$ cat src/rtl/video_native_in_port_if.sv
// ============================================================================
// Interface : video_native_in_port_if
// Raw video timing in, gated pixel stream and alignment pulses out.
// Rev       : 1.0
// ============================================================================
`default_nettype none

interface video_native_in_port_if #(
    parameter int DSIZE = 24
);
    logic             vsync;
    logic             hsync;
    logic             de;
    logic [DSIZE-1:0] idata;

    logic             falign;
    logic             lalign;
    logic             ealign;
    logic             odata_vld;
    logic [DSIZE-1:0] odata;
    logic             sof;
    logic             eol;

    modport slave (
        input  vsync, hsync, de, idata,
        output falign, lalign, ealign, odata_vld, odata, sof, eol
    );

    modport master (
        output vsync, hsync, de, idata,
        input  falign, lalign, ealign, odata_vld, odata, sof, eol
    );
endinterface

`default_nettype wire

$ cat src/rtl/video_native_in_port.sv
// ============================================================================
// Module : video_native_in_port
// Normalises raw vsync/de, tracks frame/line position and emits a 2-cycle
// delayed pixel stream with alignment and length-error pulses.
// Rev    : 1.0
// ============================================================================
`default_nettype none

module video_native_in_port #(
    parameter int DSIZE  = 24,
    parameter int VS_POL = 1,
    parameter int DE_POL = 1,
    parameter     MODE   = "LINE"
) (
    input  wire logic              clock,
    input  wire logic              rst_n,
    input  wire logic [15:0]       vactive,
    input  wire logic [15:0]       hactive,
    video_native_in_port_if.slave  vid,
    output logic      [15:0]       line_cnt,
    output logic      [15:0]       pix_cnt,
    output logic                   err_hlen,
    output logic                   err_vlen
);

    localparam bit LINE_MODE = (MODE == "LINE");

    typedef enum logic [1:0] {
        WAIT_FRAME = 2'd0,
        ACTIVE     = 2'd1,
        DONE       = 2'd2
    } state_t;

    logic             vs_in;
    logic             de_in;
    logic             unused_hsync;

    logic             s1_vs_q, s1_vs_d;
    logic             s1_de_q, s1_de_d;
    logic [DSIZE-1:0] s1_data_q, s1_data_d;
    logic             s2_vs_q, s2_vs_d;
    logic             s2_de_q, s2_de_d;
    state_t           state_q, state_d;
    logic             falign_q, falign_d;
    logic             lalign_q, lalign_d;
    logic             ealign_q, ealign_d;
    logic             odata_vld_q, odata_vld_d;
    logic [DSIZE-1:0] odata_q, odata_d;
    logic             sof_q, sof_d;
    logic             sof_pend_q, sof_pend_d;
    logic             eol_q, eol_d;
    logic             err_hlen_q, err_hlen_d;
    logic             err_vlen_q, err_vlen_d;
    logic [15:0]      line_cnt_q, line_cnt_d;
    logic [15:0]      pix_cnt_q, pix_cnt_d;

    logic             frame_start;
    logic             line_end;
    logic             in_active;
    logic [15:0]      line_cnt_inc;

    assign vs_in        = (VS_POL != 0) ? vid.vsync : ~vid.vsync;
    assign de_in        = (DE_POL != 0) ? vid.de    : ~vid.de;
    assign unused_hsync = vid.hsync;

    always_comb begin
        frame_start  = s2_vs_q & ~s1_vs_q;
        line_end     = s2_de_q & ~s1_de_q;
        in_active    = (state_q == ACTIVE);
        line_cnt_inc = (line_cnt_q == 16'hFFFF) ? line_cnt_q : line_cnt_q + 16'd1;

        s1_vs_d     = vs_in;
        s1_de_d     = de_in;
        s1_data_d   = vid.idata;
        s2_vs_d     = s1_vs_q;
        s2_de_d     = s1_de_q;
        state_d     = state_q;
        line_cnt_d  = line_cnt_q;
        falign_d    = 1'b0;
        ealign_d    = 1'b0;
        err_hlen_d  = 1'b0;
        lalign_d    = line_end & LINE_MODE;
        odata_vld_d = s1_de_q & in_active;
        odata_d     = s1_data_q;
        // The raw input de closes the line one cycle early, so eol lines up with the last beat.
        eol_d       = s1_de_q & ~de_in & in_active;
        sof_d       = odata_vld_d & sof_pend_q;
        sof_pend_d  = sof_pend_q & ~odata_vld_d;
        err_vlen_d  = line_end & (state_q == DONE);

        pix_cnt_d = pix_cnt_q;
        if (odata_vld_d && pix_cnt_q != 16'hFFFF) begin
            pix_cnt_d = pix_cnt_q + 16'd1;
        end
        if (line_end) begin
            pix_cnt_d = 16'd0;
        end

        // A new frame overrides any line end in the same cycle and drops a partial line.
        if (frame_start) begin
            state_d    = ACTIVE;
            line_cnt_d = 16'd0;
            pix_cnt_d  = 16'd0;
            falign_d   = 1'b1;
            sof_pend_d = 1'b1;
            if (in_active && vactive != 16'd0) begin
                err_vlen_d = 1'b1;
            end
        end else if (line_end && in_active) begin
            line_cnt_d = line_cnt_inc;
            err_hlen_d = (hactive != 16'd0) && (pix_cnt_q != hactive);
            if (vactive != 16'd0 && line_cnt_inc == vactive) begin
                state_d  = DONE;
                ealign_d = 1'b1;
            end
        end
    end

    always_ff @(posedge clock or negedge rst_n) begin
        if (!rst_n) begin
            s1_vs_q     <= 1'b0;
            s1_de_q     <= 1'b0;
            s1_data_q   <= '0;
            s2_vs_q     <= 1'b0;
            s2_de_q     <= 1'b0;
            state_q     <= WAIT_FRAME;
            falign_q    <= 1'b0;
            lalign_q    <= 1'b0;
            ealign_q    <= 1'b0;
            odata_vld_q <= 1'b0;
            odata_q     <= '0;
            sof_q       <= 1'b0;
            sof_pend_q  <= 1'b0;
            eol_q       <= 1'b0;
            err_hlen_q  <= 1'b0;
            err_vlen_q  <= 1'b0;
            line_cnt_q  <= 16'd0;
            pix_cnt_q   <= 16'd0;
        end else begin
            s1_vs_q     <= s1_vs_d;
            s1_de_q     <= s1_de_d;
            s1_data_q   <= s1_data_d;
            s2_vs_q     <= s2_vs_d;
            s2_de_q     <= s2_de_d;
            state_q     <= state_d;
            falign_q    <= falign_d;
            lalign_q    <= lalign_d;
            ealign_q    <= ealign_d;
            odata_vld_q <= odata_vld_d;
            odata_q     <= odata_d;
            sof_q       <= sof_d;
            sof_pend_q  <= sof_pend_d;
            eol_q       <= eol_d;
            err_hlen_q  <= err_hlen_d;
            err_vlen_q  <= err_vlen_d;
            line_cnt_q  <= line_cnt_d;
            pix_cnt_q   <= pix_cnt_d;
        end
    end

    assign vid.falign    = falign_q;
    assign vid.lalign    = lalign_q;
    assign vid.ealign    = ealign_q;
    assign vid.odata_vld = odata_vld_q;
    assign vid.odata     = odata_q;
    assign vid.sof       = sof_q;
    assign vid.eol       = eol_q;
    assign line_cnt      = line_cnt_q;
    assign pix_cnt       = pix_cnt_q;
    assign err_hlen      = err_hlen_q;
    assign err_vlen      = err_vlen_q;

endmodule

`default_nettype wire

$ cat src/flat_wrapper.sv
// flat-port wrapper written by rule: the top's interface ports become plain ports
module video_native_in_port_flat 
#(
    parameter int DSIZE  = 24,
    parameter int VS_POL = 1,
    parameter int DE_POL = 1,
    parameter     MODE   = "    "
)
  (clock, rst_n, vactive, hactive, line_cnt, pix_cnt, err_hlen, err_vlen, vid_vsync, vid_hsync, vid_de, vid_idata, vid_falign, vid_lalign, vid_ealign, vid_odata_vld, vid_odata, vid_sof, vid_eol);
  video_native_in_port_if #(.DSIZE(DSIZE)) vid_i ();
  input  wire logic clock;
  input  wire logic rst_n;
  input  wire logic [15:0] vactive;
  input  wire logic [15:0] hactive;
  output logic      [15:0] line_cnt;
  output logic      [15:0] pix_cnt;
  output logic err_hlen;
  output logic err_vlen;
  input wire logic [$bits(vid_i.vsync)-1:0] vid_vsync;
  input wire logic [$bits(vid_i.hsync)-1:0] vid_hsync;
  input wire logic [$bits(vid_i.de)-1:0] vid_de;
  input wire logic [$bits(vid_i.idata)-1:0] vid_idata;
  output wire logic [$bits(vid_i.falign)-1:0] vid_falign;
  output wire logic [$bits(vid_i.lalign)-1:0] vid_lalign;
  output wire logic [$bits(vid_i.ealign)-1:0] vid_ealign;
  output wire logic [$bits(vid_i.odata_vld)-1:0] vid_odata_vld;
  output wire logic [$bits(vid_i.odata)-1:0] vid_odata;
  output wire logic [$bits(vid_i.sof)-1:0] vid_sof;
  output wire logic [$bits(vid_i.eol)-1:0] vid_eol;
  assign vid_i.vsync = vid_vsync;
  assign vid_i.hsync = vid_hsync;
  assign vid_i.de = vid_de;
  assign vid_i.idata = vid_idata;
  assign vid_falign = vid_i.falign;
  assign vid_lalign = vid_i.lalign;
  assign vid_ealign = vid_i.ealign;
  assign vid_odata_vld = vid_i.odata_vld;
  assign vid_odata = vid_i.odata;
  assign vid_sof = vid_i.sof;
  assign vid_eol = vid_i.eol;
  video_native_in_port #(.DSIZE(DSIZE), .VS_POL(VS_POL), .DE_POL(DE_POL), .MODE(MODE)) u_core (.clock(clock), .rst_n(rst_n), .vactive(vactive), .hactive(hactive), .vid(vid_i), .line_cnt(line_cnt), .pix_cnt(pix_cnt), .err_hlen(err_hlen), .err_vlen(err_vlen));
endmodule
$ cat config.mk
export PLATFORM = asap7
export DESIGN_NAME = video_native_in_port_flat
export DESIGN_NICKNAME = d
export VERILOG_FILES = /design/src/rtl/video_native_in_port_if.sv /design/src/rtl/video_native_in_port.sv /design/src/flat_wrapper.sv
export SDC_FILE = /design/constraint.sdc
export NUM_CORES = 1
export LEC_CHECK = 0
export ABC_AREA = 1
export BUFFER_PORTS_ARGS = -buffer_cell BUFx3_ASAP7_75t_R
export CAP_MARGIN = 20
export CORE_MARGIN = 1
export CORE_UTILIZATION = 27
export CORNER = BC
export DETAILED_ROUTE_END_ITERATION = 10
export PLACE_DENSITY = 0.45
export SLEW_MARGIN = 40
export SYNTH_ARGS = -nofsm -noshare
export SYNTH_HDL_FRONTEND = slang
export SYNTH_SLANG_ARGS = --single-unit
export TNS_END_PERCENT = 1
$ cat constraint.sdc
# times in ps, capacitances in fF
create_clock -name clock -period 720 [get_ports clock]
set_input_delay 108 -clock clock [delete_from_list [all_inputs] [get_ports clock]]
set_output_delay 108 -clock clock [all_outputs]
set_load 10 [all_outputs]
==> flow_metrics.env, run 1 <==
export IMPL_status="completed"
export IMPL_rsz0062_at_grt="no"
export IMPL_critPathLaunchType="register"
export IMPL_cp_max_fo=9
export IMPL_holdBufCountCts=0
export IMPL_hp_class="register to register"
export IMPL_wl_mm=1.59
export IMPL_swShare=0.383
export IMPL_finalMaxSlewViolations=0
export IMPL_max_stage_delay_ps=62
export IMPL_clk_latency_ps=51
export IMPL_ir_worst_vdd_mv=1.14
export IMPL_fmax_ghz=3.31
export IMPL_clk_path_buf_depth=2
export IMPL_total_power_uw=377
export IMPL_drtPass1Iterations=2
export IMPL_start_util=0.275
export IMPL_gp_congestion=0.518
export IMPL_grt_use_total=0.0577
export IMPL_route_detailed_drc=0
export IMPL_dpl_cell_count=820
export IMPL_wl_m2_microns=668
export IMPL_ctsResizeCount=0
export IMPL_pwr_share_clk=0.326
export IMPL_crit_arrival_ps=347
export IMPL_vias=4771
export IMPL_first_iter_violations=123
export IMPL_rows=60
export IMPL_cts_reportedPaths_clkPinSlew_ps=24
export IMPL_ios=125
export IMPL_syn_area_per_cell_sq_um=0.147
export IMPL_synthCells=495
export IMPL_cp_cell_sequence="NOR2x2 > NAND3x2 > NOR3x2 > NAND2x2 > NOR2x2 > NAND3x2 > NOR2x2 > AOI21x1 > BUFx6f > INVx5 > NAND2x2 > OAI21x1"
export IMPL_crit_path_end_kind="register"
export IMPL_fin_crit_ps=302
export IMPL_hold_viol=0
export IMPL_dp_hpwl_mm=1.27
export IMPL_finalSetupViolCount=0
export IMPL_p_leak_uw=0.0432
export IMPL_p_comb_frac=0.259
export IMPL_hold_worst_slack_ps=27.7
export IMPL_yosysSeqAreaShare=0.489
export IMPL_power_switching_uw=145
export IMPL_diodes=0
export IMPL_die_width_microns=18.4
export IMPL_skew_ps=4.94
export IMPL_p_int_uw=233
export IMPL_async_reset_ff_frac=1.00
export IMPL_nNetsFinal=772
export IMPL_antenna_left=0
export IMPL_worstPathRequired_ps=765
export IMPL_worstMarginPinSlew_ps=145
export IMPL_path_class="register to register"
export IMPL_fill_cells=1353
export IMPL_grt_pass1_vias=4667
export IMPL_portBuffers=122
export IMPL_cts_tree="done"
export IMPL_via_per_inst=5.71
export IMPL_synth_ff_type="DFFASRHQNx1"
export IMPL_grt_max_degree=57
export IMPL_drive_above_1_share=0.281
export IMPL_synth_distinct_cells=37
export IMPL_yosys_warnings=1
export IMPL_cellPowerDensity_mw_per_mm2=4090
export IMPL_numCtsBuffers=9
export IMPL_worst_path_max_delay_cell="DFFASRHQNx1"
export IMPL_die_h_microns=18.4
export IMPL_max_slew_margin=0.548
export IMPL_power_frac_seq=0.414
export IMPL_drv_cap=0
export IMPL_h_tree_depth=3
export IMPL_postCtsSetupRepairBufs=0
export IMPL_grt_pass1_wl_mm=2.49
export IMPL_area_growth_synth_to_final_pct=26.6
export IMPL_setup_tns_ps=0
export IMPL_core_area_sq_um=265
export IMPL_ys_ff_latch=94
export IMPL_cts_root_buffer="BUFx4"
export IMPL_m3_length_microns=750
export IMPL_fp_dieArea_sq_um=340
export IMPL_crit_top_cell="NOR2x2"
export IMPL_fin_cells=836
export IMPL_cts_sinks=94
export IMPL_grt_overflow=0
export IMPL_synthesis_area_sq_um=72.9
export IMPL_wire_per_inst_microns=1.91
export IMPL_wl_m4_microns=111
export IMPL_finalCritPeriodShare=0.420
## power by group through the flow
stage,Sequential (uW),Combinational [uW],Clock (uW)
floorplan,160,68.4,0
global placement,161,97.9,0
detailed placement,161,98.4,0
CTS,157,98.7,128
global route,157,102,132
finish,156,97.8,123
## placed cells by master, fill, tap and decap left out, types with 4 or more instances in the layout
| master | Yosys | routed |
|---|---|---|
| AOI21x1 | 17 | 17 |
| BUFx3 | 3 | 123 |
| BUFx4 | 0 | 9 |
| INVx1 | 118 | 118 |
| NAND2x1 | 35 | 35 |
| DFFASRHQNx1 | 94 | 94 |
| AND3x1 | 10 | 10 |
| AO21x1 | 8 | 8 |
| NAND2x2 | 4 | 4 |
| OAI21x1 | 31 | 31 |
| XOR2x2 | 22 | 22 |
| TIEHIx1 | 1 | 94 |
| NAND3x1 | 11 | 11 |
| XNOR2x2 | 8 | 8 |
| AO22x1 | 14 | 14 |
| NOR2x2 | 6 | 6 |
| AND2x2 | 9 | 9 |
| NOR3x1 | 7 | 7 |
| OR4x1 | 7 | 7 |
| INVx5 | 2 | 5 |
| NOR2x1 | 56 | 56 |
## worst max-delay path: cells and delay by family, from the launching register on
kind	cells	cell delay, ps
AND/OR/NAND/NOR	8	149
flip-flops	1	62
buffers and inverters	2	33
AO/OA/AOI/OAI	2	43
## per-layer routing
layer,GRT usage,share of wire
M6,0,0
M4,0.0184,0.070
M3,0.111,0.47
M5,0.0190,0.038
M7,0,0
M2,0.135,0.42
## synthesized netlist by cell type, types with 2 or more instances
master,n,area [sq um]
OR5x1,2,0.233
NAND2x2,4,0.583
NAND3x2,2,0.583
AND3x1,10,0.875
BUFx6f,2,0.292
OR2x2,2,0.175
AO22x1,14,1.84
AOI21x1,17,1.98
XNOR2x2,8,1.28
AO21x1,8,0.700
NAND2x1,35,3.06
NOR2x1,56,4.90
XOR2x2,22,3.53
OAI22x1,2,0.292
BUFx2,7,0.510
OA21x2,2,0.204
AOI211x1,2,0.350
INVx1,118,5.16
NAND3x1,11,1.76
BUFx3,3,0.262
AND5x1,2,0.233
NOR3x1,7,1.12
AO32x1,2,0.233
DFFASRHQNx1,94,35.6
NOR2x2,6,0.875
AND2x2,9,0.787
OR4x1,7,0.714
OAI21x1,31,3.62
INVx5,2,0.204
## sequential cells by signal (all words and copies together) (netlist names)
register / cells
u_core.line_cnt: 16
u_core.vid.odata_vld: 1
u_core.err_hlen: 1
u_core.odata_d: 24
u_core.vid.sof: 1
u_core.vid.odata: 24
u_core.sof_pend_q: 1
u_core.vid.eol: 1
u_core.err_vlen: 1
u_core.vid.ealign: 1
u_core.state_q: 2
u_core.s1_de_q: 1
u_core.s2_vs_q: 1
u_core.vid.falign: 1
u_core.s2_de_q: 1
u_core.s1_vs_q: 1
u_core.pix_cnt: 16
## path summary, 6_finish.rpt
check / startpoint / endpoint / slack (ps) / cells after the start
setup reg to reg: u_core.pix_cnt[1] / u_core.pix_cnt[2] / 418 / 12
min in group asynchronous: rst_n / u_core.line_cnt[1] / 57 / 1
hold reg to reg: u_core.odata_d[14] / u_core.vid.odata[14] / 28 / 1
setup / recovery: u_core.pix_cnt[1] / u_core.pix_cnt[2] / 418 / 12
hold / removal: u_core.odata_d[14] / u_core.vid.odata[14] / 28 / 1
max in group asynchronous: rst_n / u_core.line_cnt[12] / 567 / 2
## per-stage QoR
step | util | setup slack, ps | area, sq um
2_1_floorplan | - | 454 | 77.0
3_5_place_dp | 0.341 | 420 | 90.4
4_1_cts | 0.348 | 415 | 92.3
6_report | 0.348 | 418 | 92.3
3_3_place_gp | 0.340 | 392 | 90.1
5_1_grt | 0.348 | 399 | 92.3
## final cells by class
class / instances / area (sq um) / area share
clock buffers: 10 / 1.15 / 0.0125
clock inverters: 6 / 0.831 / 0.00900
inverters: 122 / 5.50 / 0.0595
multi-input cells: 264 / 30.5 / 0.330
flip-flops and latches: 94 / 35.6 / 0.386
well taps: 120 / 3.50 / 0.0379
tie cells: 95 / 4.16 / 0.0450
repair buffers: 125 / 11.1 / 0.120
## logic make-up after synthesis
kind of cell / share of synthesized area
buffers and inverters: 0.0916
AO/OA/AOI/OAI: 0.130
AND/OR/NAND/NOR: 0.222
other: 0.00120
XOR/XNOR: 0.0660
flip-flops: 0.489
(Power assumes the default switching activity.)
==> run 2, diff against run 1 <==
- ABC_AREA: 1 -> 0
- PLACE_DENSITY: 0.45 -> 0.47
- clock period: 720 -> 260 ps (I/O delays scaled with it)
==> flow_metrics.env, run 2 <==
export IMPL_final_cell_mix="BUFx3 (167), INVx1 (100), DFFASRHQNx1 (94), TIEHIx1 (94), BUFx2 (54)"
export IMPL_min_from="vid_de"
export IMPL_crit_path_end_kind="register"
export IMPL_yosys_top_cells_count="INVx1 (100), DFFASRHQNx1 (94), XNOR2x2 (27)"
export IMPL_dp_hpwl_mm=1.17
export IMPL_highest_layer="M5"
export IMPL_clk_path_buf_depth=2
export IMPL_core_area_sq_um=239
export IMPL_wl_m2_microns=581
export IMPL_grt_max_degree=55
export IMPL_fp_dieArea_sq_um=309
export IMPL_path_class="register to register"
export IMPL_worstPathRequired_ps=297
export IMPL_fmax_ghz=3.94
export IMPL_critPathLaunch="u_core.line_cnt[0]"
export IMPL_yosysMostFrequentCell="INVx1"
export IMPL_drv_cap=0
export IMPL_die_width_microns=17.6
export IMPL_max_slew_margin=0.645
export IMPL_cellPowerDensity_mw_per_mm2=10800
export IMPL_setup_tns_ps=0
export IMPL_first_iter_violations=68
export IMPL_cts_root_buffer="BUFx4"
export IMPL_start_util=0.274
export IMPL_reg2reg_slack_ps=6
export IMPL_drive_above_1_share=0.429
export IMPL_yosysSeqAreaShare=0.543
export IMPL_h_tree_depth=3
export IMPL_wl_mm=1.50
export IMPL_hold_end="u_core.vid.eol"
export IMPL_grt_pass1_wl_mm=2.36
export IMPL_finalMaxSlewViolations=0
export IMPL_antenna_left=0
export IMPL_synthTopCellsByArea="DFFASRHQNx1 (54%), INVx1 (6.7%), XNOR2x2 (6.6%)"
export IMPL_synth_distinct_cells=35
export IMPL_rows=57
export IMPL_via_per_inst=5.76
export IMPL_ys_ff_latch=94
export IMPL_hp_class="primary input to register"
export IMPL_ir_worst_vdd_mv=2.83
export IMPL_die_h_microns=17.6
export IMPL_cp_max_fo=7
export IMPL_grt_pass1_vias=4918
export IMPL_portBuffers=122
export IMPL_ios=125
export IMPL_grt_overflow=0
export IMPL_synthesis_area_sq_um=65.6
export IMPL_grt_use_total=0.0599
export IMPL_yosys_warnings=1
export IMPL_wire_per_inst_microns=1.74
export IMPL_p_leak_uw=0.0503
export IMPL_drtPass1Iterations=4
export IMPL_worstMarginPinSlew_ps=114
export IMPL_vias=4971
export IMPL_nNetsFinal=805
export IMPL_syn_area_per_cell_sq_um=0.152
export IMPL_diodes=0
export IMPL_whs_path_depth=3
export IMPL_cts_sinks=94
export IMPL_crit_arrival_ps=291
export IMPL_yosysTopAreaCellShare=0.543
export IMPL_clk_latency_ps=51
export IMPL_area_growth_synth_to_final_pct=42.3
export IMPL_cts_reportedPaths_clkPinSlew_ps=24
export IMPL_status="completed"
export IMPL_hold_viol=0
export IMPL_ff2ff_path_depth=7
export IMPL_m3_length_microns=710
export IMPL_finalSetupViolCount=0
export IMPL_total_power_uw=1010
export IMPL_gp_congestion=0.560
export IMPL_cts_tree="done"
export IMPL_rr_startpoint="u_core.line_cnt[0]"
export IMPL_numCtsBuffers=9
export IMPL_synthCells=431
export IMPL_final_common_cell="BUFx3"
export IMPL_skew_ps=4.90
export IMPL_fin_crit_ps=254
export IMPL_wl_m4_microns=123
export IMPL_finalCritPeriodShare=0.975
export IMPL_regToRegEndpoint="u_core.state_q[1]"
export IMPL_critPathLaunchType="register"
export IMPL_async_reset_ff_frac=1.00
export IMPL_synth_top_area_cell="DFFASRHQNx1"
export IMPL_route_detailed_drc=0
export IMPL_synth_ff_type="DFFASRHQNx1"
[run 2: changes by cell type in the layout (fill, tap and decap cells not counted), moves of 14 or more]
cell     before  now
NAND2x1      35   14
XOR2x2       22    8
BUFx3       123  167
NOR2x1       56    8
BUFx2         0   54
XNOR2x2       8   27
OAI21x1      31   14
INVx1       118  100
OR3x1         0   19
AOI21x1      17    2
[run 2: cell type report]
class,count,area (sq um)
tie,95,4.16
inverter,100,4.37
timing repair buffer,223,18.8
tap,114,3.32
sequential,94,35.6
multi-input combinational,221,24.4
clock inverter,6,1.49
fill,1269,146
clock buffer,10,1.15
[run 2: logic make-up after synthesis]
family / Yosys count / share of synthesized area
xor+xnor: 37 / 0.0909
simple gates: 126 / 0.182
compound gates: 58 / 0.0984
buf+inv: 114 / 0.0849
flops: 94 / 0.543
other cells: 2 / 0.00133
[run 2: worst max path at each step]
stage	endpoint	slack, ps	cells after the start
2_1_floorplan	u_core.state_q[1]	-5	9
3_3_place_gp	u_core.state_q[1]	2	8
3_5_place_dp	u_core.state_q[1]	0.6	8
4_1_cts	u_core.state_q[1]	3	7
5_1_grt	u_core.state_q[1]	-0.2	9
6_report	u_core.state_q[1]	6	7
[run 2: through the flow]
step	area (sq um)	cells	hold WS (ps)	util	setup WS [ps]
4_1_cts	92.9	858	2.71	0.388	3.29
3_5_place_dp	86.2	787	31.1	0.360	0.614
3_3_place_gp	86.2	787	30.9	0.360	2.18
6_report	93.4	863	4.80	0.390	6.49
5_1_grt	93.4	863	1.33	0.390	-0.164
2_1_floorplan	69.7	524	22.1	-	-4.75
[run 2: report_power, final]
part | internal (uW) | leakage [uW] | total [uW] | switching (uW)
logic | 104 | 0.0382 | 245 | 141
registers | 406 | 0.0105 | 415 | 9.45
clock network | 132 | 0.00148 | 351 | 219
[run 2: critical path, cell delays in order, from the launching register on]
cell         delay (ps)
DFFASRHQNx1          50
OR5x1                38
OR3x2                33
OR5x1                37
OAI21x1              12
XOR2x1               18
AND4x1               28
AO32x2               22
[run 2: per-layer routing]
| metal | vias to the layer above | track usage |
|---|---|---|
| M7 | - | 0 |
| M6 | 0 | 0 |
| M5 | 0 | 0.0262 |
| M4 | 93 | 0.0187 |
| M3 | 250 | 0.115 |
| M2 | 2721 | 0.135 |
| M1 | 1907 | - |
[run 2: what timing repair did]
| item | in CTS | in global routing |
|---|---|---|
| hold buffers | 54 | 0 |
| pin swaps | 0 | 3 |
| setup endpoints to repair | 2 | 2 |
| setup buffers | 1 | 5 |
| gates resized for setup | 0 | 1 |
| endpoints found under the hold margin | 31 | 0 |
==> run 3, diff against run 2 <==
- CORE_UTILIZATION: 27 -> 49
- PLACE_DENSITY: 0.47 -> 0.76
==> flow_metrics.env, run 3 (synthesis results as in run 2) <==
export IMPL_status="completed"
export IMPL_finalSetupViolCount=0
export IMPL_final_common_cell="BUFx3"
export IMPL_nNetsFinal=802
export IMPL_power_switching_uw=334
export IMPL_fmax_ghz=3.89
export IMPL_finalCritPeriodShare=0.988
export IMPL_wl_m2_microns=438
export IMPL_ff2ff_path_depth=7
export IMPL_worstMarginPinSlew_ps=93.0
export IMPL_gp_congestion=0.575
export IMPL_portBuffers=122
export IMPL_grt_use_total=0.0948
export IMPL_worstPathRequired_ps=295
export IMPL_crit_path_end_kind="register"
export IMPL_path_class="register to register"
export IMPL_post_route_util=0.699
export IMPL_multi_input_area_sq_um=24.3
export IMPL_reg2reg_slack_ps=3
export IMPL_critPathLaunchType="register"
export IMPL_ios=125
export IMPL_crit_arrival_ps=292
export IMPL_cts_reportedPaths_clkPinSlew_ps=22
export IMPL_regArea_sq_um=35.6
export IMPL_drive_above_1_share=0.425
export IMPL_antenna_left=0
export IMPL_ir_worst_vdd_mv=4.10
export IMPL_grt_overflow=0
export IMPL_pwr_share_clk=0.316
export IMPL_grt_max_degree=40
export IMPL_max_slew_margin=0.709
export IMPL_diodes=0
export IMPL_wl_mm=1.39
export IMPL_wire_per_inst_microns=1.68
export IMPL_total_power_uw=966
export IMPL_die_width_microns=13.6
export IMPL_m3_length_microns=735
export IMPL_cts_sinks=94
export IMPL_cp_max_fo=6
export IMPL_rr_startpoint="u_core.line_cnt[3]"
export IMPL_power_frac_seq=0.431
export IMPL_cts_tree="done"
export IMPL_swShare=0.346
export IMPL_p_int_uw=632
export IMPL_setup_tns_ps=0
export IMPL_fin_crit_ps=257
export IMPL_p_leak_uw=0.0495
export IMPL_dp_hpwl_mm=1.07
export IMPL_drv_cap=0
export IMPL_p_comb_frac=0.254
export IMPL_drtPass1Iterations=3
export IMPL_wl_m4_microns=138
export IMPL_ctsResizeCount=0
export IMPL_fp_dieArea_sq_um=184
export IMPL_final_cell_mix="BUFx3 (165), INVx1 (100), DFFASRHQNx1 (94), TIEHIx1 (94), BUFx2 (55)"
export IMPL_die_h_microns=13.6
export IMPL_rows=42
export IMPL_start_util=0.503
export IMPL_skew_ps=3.83
export IMPL_cellPowerDensity_mw_per_mm2=10600
export IMPL_numCtsBuffers=9
export IMPL_regToRegEndpoint="u_core.state_q[1]"
export IMPL_core_area_sq_um=130
export IMPL_clk_latency_ps=49
export IMPL_hp_class="primary input to async pin"
export IMPL_fill_cells=664
export IMPL_hold_viol=0
export IMPL_vias=5019
export IMPL_clk_path_buf_depth=2
export IMPL_critPathLaunch="u_core.line_cnt[3]"
export IMPL_cts_root_buffer="BUFx4"
export IMPL_route_detailed_drc=0
export IMPL_via_per_inst=6.05
export IMPL_h_tree_depth=3
export IMPL_grt_pass1_wl_mm=2.20
export IMPL_finalMaxSlewViolations=0
export IMPL_endpoint="u_core.state_q[1]"
export IMPL_grt_pass1_vias=4816
export IMPL_first_iter_violations=75
export IMPL_area_growth_synth_to_final_pct=38.9
-- run 3: cell count changes in the layout (fill, tap and decap cells not counted), sizes merged --
cell	before	now
CKINVDC	4	0
INV	102	104
BUF	233	232
-- run 3: area by class of cell --
class                   count  share of cell area
clock buffers              12              0.0136
flip-flops and latches     94               0.391
tie cells                  95              0.0456
repair buffers            220               0.204
clock inverters             4             0.00400
well taps                  84              0.0269
multi-input cells         221               0.267
inverters                 100              0.0480
-- run 3: worst min-delay path by stage --
stage	start	endpoint	slack, ps	cells past startpoint
after floorplan	rst_n	u_core.err_hlen	22	0
after global placement	u_core.odata_d[6]	u_core.vid.odata[6]	31	1
after detailed placement	u_core.odata_d[6]	u_core.vid.odata[6]	31	1
after CTS	rst_n	u_core.line_cnt[9]	3	2
after global routing	rst_n	u_core.line_cnt[8]	0.4	2
final	rst_n	u_core.line_cnt[9]	2	2
-- run 3: per-stage QoR --
step / area [sq um] / hold slack (ps) / std cells / setup WS (ps)
2_1_floorplan: 69.7 / 22.1 / 524 / -4.75
3_3_place_gp: 85.1 / 30.9 / 755 / 7.97
6_report: 91.1 / 2.33 / 830 / 3.05
5_1_grt: 91.1 / 0.445 / 830 / -0.711
4_1_cts: 90.6 / 2.74 / 824 / 0.106
3_5_place_dp: 85.1 / 31.2 / 755 / 4.59
-- run 3: worst max-delay path: stages, from the launching register on --
cell         delay, ps
DFFASRHQNx1         53
OR4x1               46
NOR2x1              23
AO21x1              24
XOR2x2              27
AND5x1              31
AND2x2              17
AO32x2              20
-- run 3: per-layer routing --
metal / GRT usage / vias to the layer above / share of wire
M4: 0.0272 / 85 / 0.099
M2: 0.190 / 2712 / 0.31
M7: 0 / - / 0
M6: 0 / 0 / 0
M5: 0.0425 / 0 / 0.057
M3: 0.204 / 323 / 0.53
M1: - / 1899 / -
-- run 3: what timing repair did --
| item | in CTS | in global routing |
|---|---|---|
| setup buffers | 0 | 6 |
| setup endpoints to repair | 0 | 2 |
| hold buffers | 53 | 0 |
| hold endpoints to repair | 49 | 0 |
-- run 3: power groups by stage --
stage          logic, uW  registers (uW)  clock network [uW]
6_report             245             416                 305
5_1_grt              255             417                 324
4_1_cts              244             416                 308
3_5_place_dp         226             427                   0
3_3_place_gp         224             427                   0
2_1_floorplan        142             429                   0
